$ cat src/rtl/bank_ram_1p_resp.sv
// Single-port bank RAM responder: lane-masked writes, 1-cycle registered reads held between
// reads, and a zero-clearing init sweep after every reset before requests are accepted.
module bank_ram_1p_resp #(
   parameter int unsigned ADDR_W = 7,
   parameter int unsigned DATA_W = 8,
   parameter int unsigned MASK_W = 4
) (
   input  logic              clock,
   input  logic              reset,
   input  logic [ADDR_W-1:0] io_addr,
   input  logic              io_rw,
   input  logic [DATA_W-1:0] io_wdata,
   input  logic [MASK_W-1:0] io_wmask,
   output logic [DATA_W-1:0] io_rdata,
   output logic              io_ready
);

   localparam int unsigned DEPTH = 1 << ADDR_W;
   localparam int unsigned LW    = DATA_W / MASK_W;

   typedef enum logic [0:0] {StInit, StRun} state_e;

   state_e            state_q, state_d;
   logic [ADDR_W-1:0] init_cnt_q, init_cnt_d;
   logic [DATA_W-1:0] rdata_q;
   logic [DATA_W-1:0] mem [DEPTH];

   logic              mem_we;
   logic              rd_en;
   logic [ADDR_W-1:0] mem_addr;
   logic [DATA_W-1:0] mem_wdata;
   logic [DATA_W-1:0] mem_bmask;
   logic [DATA_W-1:0] lane_bmask;

   always_ff @(posedge clock) begin
      if (reset) begin
         state_q    <= StInit;
         init_cnt_q <= '0;
      end else begin
         state_q    <= state_d;
         init_cnt_q <= init_cnt_d;
      end
   end

   always_comb begin
      state_d    = state_q;
      init_cnt_d = init_cnt_q;
      if (state_q == StInit) begin
         init_cnt_d = init_cnt_q + ADDR_W'(1);
         if (init_cnt_q == ADDR_W'(DEPTH - 1)) begin
            state_d = StRun;
         end
      end
   end

   always_comb begin
      lane_bmask = '0;
      for (int i = 0; i < int'(MASK_W); i++) begin
         lane_bmask[i*LW +: LW] = {LW{io_wmask[i]}};
      end
   end

   // The sweep write is built from constants only, so request inputs cannot reach memory in INIT.
   always_comb begin
      mem_we    = 1'b0;
      rd_en     = 1'b0;
      mem_addr  = io_addr;
      mem_wdata = io_wdata;
      mem_bmask = lane_bmask;
      unique case (state_q)
         StInit: begin
            mem_we    = 1'b1;
            mem_addr  = init_cnt_q;
            mem_wdata = '0;
            mem_bmask = '1;
         end
         StRun: begin
            mem_we = io_rw;
            rd_en  = ~io_rw;
         end
         default: ;
      endcase
   end

   always_ff @(posedge clock) begin
      if (!reset && mem_we) begin
         mem[mem_addr] <= (mem[mem_addr] & ~mem_bmask) | (mem_wdata & mem_bmask);
      end
   end

   always_ff @(posedge clock) begin
      if (reset) begin
         rdata_q <= '0;
      end else if (rd_en) begin
         rdata_q <= mem[io_addr];
      end
   end

   assign io_rdata = rdata_q;
   assign io_ready = (state_q == StRun);

endmodule

$ cat config.mk
export PLATFORM = asap7
export DESIGN_NAME = bank_ram_1p_resp
export DESIGN_NICKNAME = d
export VERILOG_FILES = /design/src/rtl/bank_ram_1p_resp.sv
export SDC_FILE = /design/constraint.sdc
export NUM_CORES = 1
export LEC_CHECK = 0
export ABC_AREA = 1
export BUFFER_PORTS_ARGS = -buffer_cell BUFx2_ASAP7_75t_R
export CORE_MARGIN = 0.5
export CORE_UTILIZATION = 30
export CORNER = BC
export CTS_BUF_LIST = BUFx16f_ASAP7_75t_R
export CTS_CLUSTER_DIAMETER = 25
export DETAILED_ROUTE_END_ITERATION = 10
export GPL_TIMING_DRIVEN = 0
export HOLD_SLACK_MARGIN = 12.0
export PLACE_DENSITY = 0.44
export SETUP_SLACK_MARGIN = 10.0
export SKIP_CTS_REPAIR_TIMING = 1
export SYNTH_ARGS = -nofsm -noshare
export SYNTH_HDL_FRONTEND = slang
export SYNTH_SLANG_ARGS = --single-unit
$ cat constraint.sdc
# times in ps, capacitances in fF
create_clock -name clock -period 470 [get_ports clock]
set_clock_uncertainty 20 [all_clocks]
set_input_delay 47 -clock clock [delete_from_list [all_inputs] [get_ports clock]]
set_output_delay 47 -clock clock [all_outputs]
set_load 5 [all_outputs]
==> results of run 1 <==
## tightest hold or removal path: stages
cell and delay [ps]:
BUFx2 10, BUFx2 12, OA21x2 20, OAI21x1 10, BUFx3 16, BUFx12f 15
AOI21x1 7
## worst paths after layout
kind	from	to	slack (ps)	cells past startpoint
worst max-delay path	io_ready	mem[26][5]	-2	19
worst min-delay path	io_wdata[6]	mem[76][6]	22	7
worst max register to register	io_ready	mem[26][5]	-2	19
worst min register to register	init_cnt_q[6]	init_cnt_q[6]	27	2
## power groups by stage
stage / clock, mW / combinational [mW] / sequential, mW
after floorplan: 0 / 1.07 / 3.62
after global placement: 0 / 1.48 / 3.63
after detailed placement: 0 / 1.48 / 3.63
after CTS: 2.94 / 1.49 / 3.52
after global routing: 3.04 / 1.57 / 3.52
final: 2.95 / 1.57 / 3.52
## flip-flops by register name (all words and copies together), names as in the netlist
name,cells
init_cnt_q,7
io_rdata,8
io_ready,1
mem,1024
## cell families (layout without fill, tap and decap cells)
kind of cell | after synthesis | in the layout | share of synthesized area [%]
AO/OA/AOI/OAI | 2641 | 2641 | 29.62
buffers and inverters | 1737 | 1982 | 10.13
flip-flops | 1040 | 1040 | 30.34
AND/OR/NAND/NOR | 3234 | 3234 | 29.91
## metrics by stage
stage	setup slack [ps]	cells	utilization [%]	setup TNS, ps	hold slack (ps)
5_1_grt	6.208	9538	32.04	0	13.51
2_1_floorplan	131.2	8652	-	0	23.62
6_report	-2.081	9538	32.04	-3.829	21.86
3_3_place_gp	-28.90	9318	30.76	-6185	25.32
4_1_cts	-39.40	9437	31.59	-7867	-54.12
3_5_place_dp	-32.80	9318	30.76	-6351	25.89
## layout make-up
cell class	instances	area [µm²]
Fill cell	16440	2254
Multi-Input combinational cell	5875	595.5
Sequential cell	1040	303.3
Buffer	672	59.49
Inverter	1065	46.70
Clock buffer	76	24.38
Tap cell	641	18.69
Timing Repair Buffer	126	11.39
Clock inverter	43	3.251
## cell usage after synthesis, drive strengths merged
library cell | number | share of area (%)
AO31 | 9 | 0.21
AND3 | 71 | 0.62
OAI21 | 360 | 4.2
OAI22 | 89 | 1.3
AND2 | 179 | 1.6
NAND3 | 202 | 3.2
DFFHQN | 1040 | 30
AO221 | 121 | 1.8
AO32 | 18 | 0.21
NAND2 | 1342 | 12
OA22 | 2 | 0.029
AND5 | 1 | 0.012
OR4 | 1 | 0.010
AOI21 | 1161 | 14
AO21 | 543 | 4.8
NOR3 | 9 | 0.14
NOR2 | 1429 | 13
AOI221 | 15 | 0.31
OA21 | 319 | 3.3
BUF | 672 | 5.5
OA211 | 4 | 0.047
INV | 1065 | 4.7
## routing by layer
metal  vias to the layer above  global-route usage (%)  part of all wire, %
M7                           -                 0.08884                0.065
M6                           3                       0                0.046
M5                          31                   5.739                  5.5
M4                         999                   7.680                   13
M3                        7193                   34.30                   47
M2                       49830                   36.43                   35
M1                       28000                       -                    -
==> key figures, run 1 <==
Run
  • Max-Cap Viols: 0

Status
  • Failing checks: negative setup slack
  • Outcome: complete, but fails checks

Final layout
  • Net count reported at finish: 8873
  • Layout cell share with drive strength beyond 1: 16.20%
  • Most frequent cells in the layout: NOR2x1, NAND2x1, AOI21x1
  • Most common library cell in the layout ignoring fill and taps: NOR2x1
  • N_diodes: 0
  • Area growth, synth to finish: 6.300%
  • Final instance area: 0.001063 mm²

Synthesis
  • Cells after Synth: 8652
  • Synth cell types: 31
  • Synthesized Nets: 8674
  • Mean Syn Cell Area: 0.1155 µm²
  • Post-synthesis sequential area ratio: 30.34%
  • Synth Cell Area: 999.7 µm²
  • Synth Warn #: 1
  • Post-synthesis register bit count: 1040

Power and ir drop
  • Clk pwr share: 36.7%
  • Logic gate share of total power: 19.6%
  • Cell Int Power: 5.464 mW
  • Flop pwr share: 43.7%
  • Leak: 689.2 nW
  • VDD IR max: 3342 µV
  • Design Power: 8.044 mW
  • PD cells: 7569 mW/mm²
  • Sw Pwr: 2.579 mW
  • Sw Ratio: 32.06%

Clock network
  • Worst-Skew Late Latency: 94 ps
  • Max Buffers Root-to-Sink: 4
  • CTS tree: done
  • H-tree levels: 3
  • Root Buffer: BUFx16f
  • Clk slew on worst S/H paths: 15 ps
  • CTS sink count: 1040
  • Num CTS Buffers: 71

GRT
  • GRT overflow: 0
  • Largest net degree at the start of global routing: 23
  • Number of global-route vias before repair: 66.99k
  • Gr usage total: 17.21%
  • First-pass GRT wire length: 63840 µm

Route
  • Antenna viol nets, final: 0
  • Detailed-router iteration count before antenna repair: 7
  • M3 WL: 24200 µm
  • Via density: 9.022
  • Wire length on M2: 18250 µm
  • DRC: 0
  • DR iter-0 viols: 1672
  • Via count: 86.06k
  • M4 wire length: 6585 µm
  • Routed WL per cell: 5.444 µm
  • Final WL: 51930 µm

Placed design
  • GPL Wtd Cong: 0.6962
  • Final HPWL DP: 38010 µm
  • Post-DP Area: 0.001020 mm²
  • Input/output buffers: 25

Timing
  • Fin. Hold Viols: 0
  • Slew headroom: 48.90%
  • Final Setup Violations: 2
  • Slew @ Worst Pin: 163.5 ps
  • Min Clock Period, post-route: 472.1 ps
  • RSZ-0062 raised after global routing: true
  • Fmax: 2.118 GHz
  • Final Max Tran Viols: 0
  • Period utilisation layout: 100.4%
  • Setup ws final: -2.081 ps

Floorplan
  • I/O pins: 31
  • Core Area: 0.003317 mm²
  • Initial Util: 30.14%
  • Die ar.: 0.003449 mm²
  • Die boundary width: 58.73 µm
  • Die extent in y: 58.73 µm
  • Site Rows: 213

Critical path
  • Worst path bufs/invs: 8
  • Critical Path RT: 523 ps
  • Critical path's top delay family: buffers and inverters
  • Slowest cell on crit path: DFFHQNx1
  • Critical Path Fanout Max: 10
  • Critical Path Source Type: flop
  • Largest stage delay, worst path: 38 ps
  • Setup CP Type: flop to flop
  • WP data arrival: 525 ps
  • Setup crit end kind: flop
  • Cell Chain, Critical Path: BUFx6f -> BUFx3 -> NOR2x1 -> NOR2x2 -> BUFx6f -> NOR2x2 -> BUFx3 -> BUFx4 -> NAND3x1 -> NAND2x1 -> OAI21x1 -> NAND2x1 -> OAI21x1 -> NAND3x1 -> OAI21x1 -> BUFx10 -> BUFx6f -> BUFx3 -> AOI21x1

Worst hold path
  • Hold Path Class: input port to flop
(Power assumes the default switching activity.)
==> run 2: changes to the inputs <==
- CELL_PAD_IN_SITES_DETAIL_PLACEMENT: default -> 0
- CELL_PAD_IN_SITES_GLOBAL_PLACEMENT: default -> 1
- PLACE_DENSITY: 0.44 -> 0.53
- REMOVE_ABC_BUFFERS: default -> 1
- clock period: 470 -> 480 ps (I/O delays scaled with it)
==> key figures, run 2 (synthesized netlist as in run 1, its figures left out) <==
Worst hold path
  • Hold Path Class: input port to flop
  • WHS Endpoint: mem[40][2]
  • HP Start: io_wmask[1]
  • Hold Path Depth: 7

Final layout
  • Most common library cell in the layout ignoring fill and taps: NOR2x1
  • Layout cell share with drive strength beyond 1: 17.55%
  • Most frequent cells in the layout: NOR2x1, NAND2x1, AOI21x1
  • Net count reported at finish: 8956
  • Max FFs per register: 1024
  • Final-layout fill cell count: 15.88k
  • Area growth, synth to finish: 12.60%
  • Final instance area: 0.001126 mm²
  • N_diodes: 0
  • Post-route insts no fill: 9619
  • Top reg by flops: mem
  • Final Util: 33.94%

Clock network
  • Max Buffers Root-to-Sink: 3
  • CTS sink count: 1040
  • Worst-Skew Late Latency: 81 ps
  • Root Buffer: BUFx16f
  • CTS tree: done
  • H-tree levels: 3
  • Clk slew on worst S/H paths: 15 ps
  • Num CTS Buffers: 66

Run
  • Max-Cap Viols: 0

Route
  • Detailed-router iteration count before antenna repair: 4
  • Final WL: 32680 µm
  • M3 WL: 15940 µm
  • Via count: 76.05k
  • Antenna viol nets, final: 0
  • M4 wire length: 2165 µm
  • DRC: 0
  • Via density: 7.906
  • DR iter-0 viols: 1242
  • Routed WL per cell: 3.398 µm
  • Wire length on M2: 14150 µm

Critical path
  • WP data arrival: 576 ps
  • Critical Path Source Type: flop
  • Crit Reg-Reg Endpoint: mem[78][3]
  • Critical Path Fanout Max: 17
  • FF-to-FF path depth: 24
  • R2r startpoint: io_ready
  • Setup CP Type: flop to flop
  • Critical Path RT: 519 ps
  • R2R setup slack: -56 ps
  • Setup crit end kind: flop

Timing
  • Final Setup Violations: 660
  • Min Clock Period, post-route: 536.3 ps
  • RSZ-0062 raised after global routing: true
  • Setup ws final: -56.30 ps
  • Slew @ Worst Pin: 295.4 ps
  • Fin. Hold Viols: 0
  • Slew headroom: 7.672%
  • Setup TNS: -17706 ps
  • Final Max Tran Viols: 0
  • Period utilisation layout: 111.7%
  • Fmax: 1.865 GHz

GRT
  • GRT overflow: 0
  • Gr usage total: 10.04%
  • Number of global-route vias before repair: 61.13k
  • Largest net degree at the start of global routing: 90
  • First-pass GRT wire length: 41350 µm

Placed design
  • Input/output buffers: 30
  • Placed Cells: 8843
  • GPL Wtd Cong: 0.5437
  • Final HPWL DP: 19250 µm
  • Dpl ws: -447.4 ps
  • Post-DP Area: 0.001022 mm²

Floorplan
  • Die boundary width: 58.73 µm
  • Die ar.: 0.003449 mm²
  • Die extent in y: 58.73 µm
  • Initial Util: 30.14%
  • I/O pins: 31
  • Core Area: 0.003317 mm²
  • Site Rows: 213

Status
  • Failing checks: negative setup slack
  • Outcome: complete, but fails checks

Power and ir drop
  • PD cells: 6840 mW/mm²
  • Leak: 803.1 nW
  • VDD IR max: 3343 µV
run 2: cell type report:
class / count / area (µm²) / area share (%)
inverter: 1065 / 47.55 / 4.224
multi-input combinational: 5882 / 600.3 / 53.33
sequential: 1040 / 303.3 / 26.95
clock inverter: 40 / 2.654 / 0.2357
timing repair buffer: 876 / 129.7 / 11.52
clock buffer: 72 / 23.09 / 2.052
timing repair inverter: 3 / 0.3499 / 0.03109
tap: 641 / 18.69 / 1.661
run 2: metal layers:
metal  up-vias  GRT usage, %  part of all wire (%)
M4         242         1.546                   6.6
M3        3527         20.63                    49
M5           0         1.078                   1.3
M6           0             0                     0
M7           -             0                     0
M1       28170             -                     -
M2       44120         25.30                    43
run 2: worst max-delay path by stage:
stage	from	to	slack, ps	cells after the start
final	io_ready	mem[78][3]	-56	24
after global routing	io_ready	mem[78][3]	-68	24
after CTS	io_ready	mem[111][6]	-390	21
after detailed placement	io_addr[0]	mem[109][6]	-447	24
after global placement	io_addr[0]	mem[77][3]	-5691	13
after floorplan	io_addr[0]	mem[0][0]	-2050	13
run 2: report_power, final:
group	switching [mW]	internal, mW	total [mW]	leakage, nW
logic	0.882	0.650	1.53	607
registers	0.0568	3.39	3.45	171
clock network	1.33	1.39	2.72	24.9
total	2.27	5.43	7.70	803
run 2: through the flow:
step                      hold slack [ps]  power (mW)
final                               19.94       7.700
after global routing                14.32       7.888
after CTS                          -51.50       7.540
after detailed placement            27.36       4.880
after global placement              25.33       6.216
after floorplan                     23.62       5.218
run 2: worst max-delay path, cell delays in order, from the launching register on:
cell      delay [ps]
DFFHQNx3          58
BUFx6f            20
INVx8              7
BUFx3             14
NAND2x2            8
NAND2x2           17
BUFx3             18
BUFx3             13
NAND2x2           25
BUFx16f           30
NOR2x1            13
OAI21x1           10
NAND2x1           13
OAI21x1           12
NAND2x1           26
OAI21x1           13
NAND3x1           26
OAI21x1           14
BUFx12            22
BUFx16f           18
BUFx16f           16
BUFx12f           14
BUFx12f           17
BUFx12f           18
AOI21x1           10
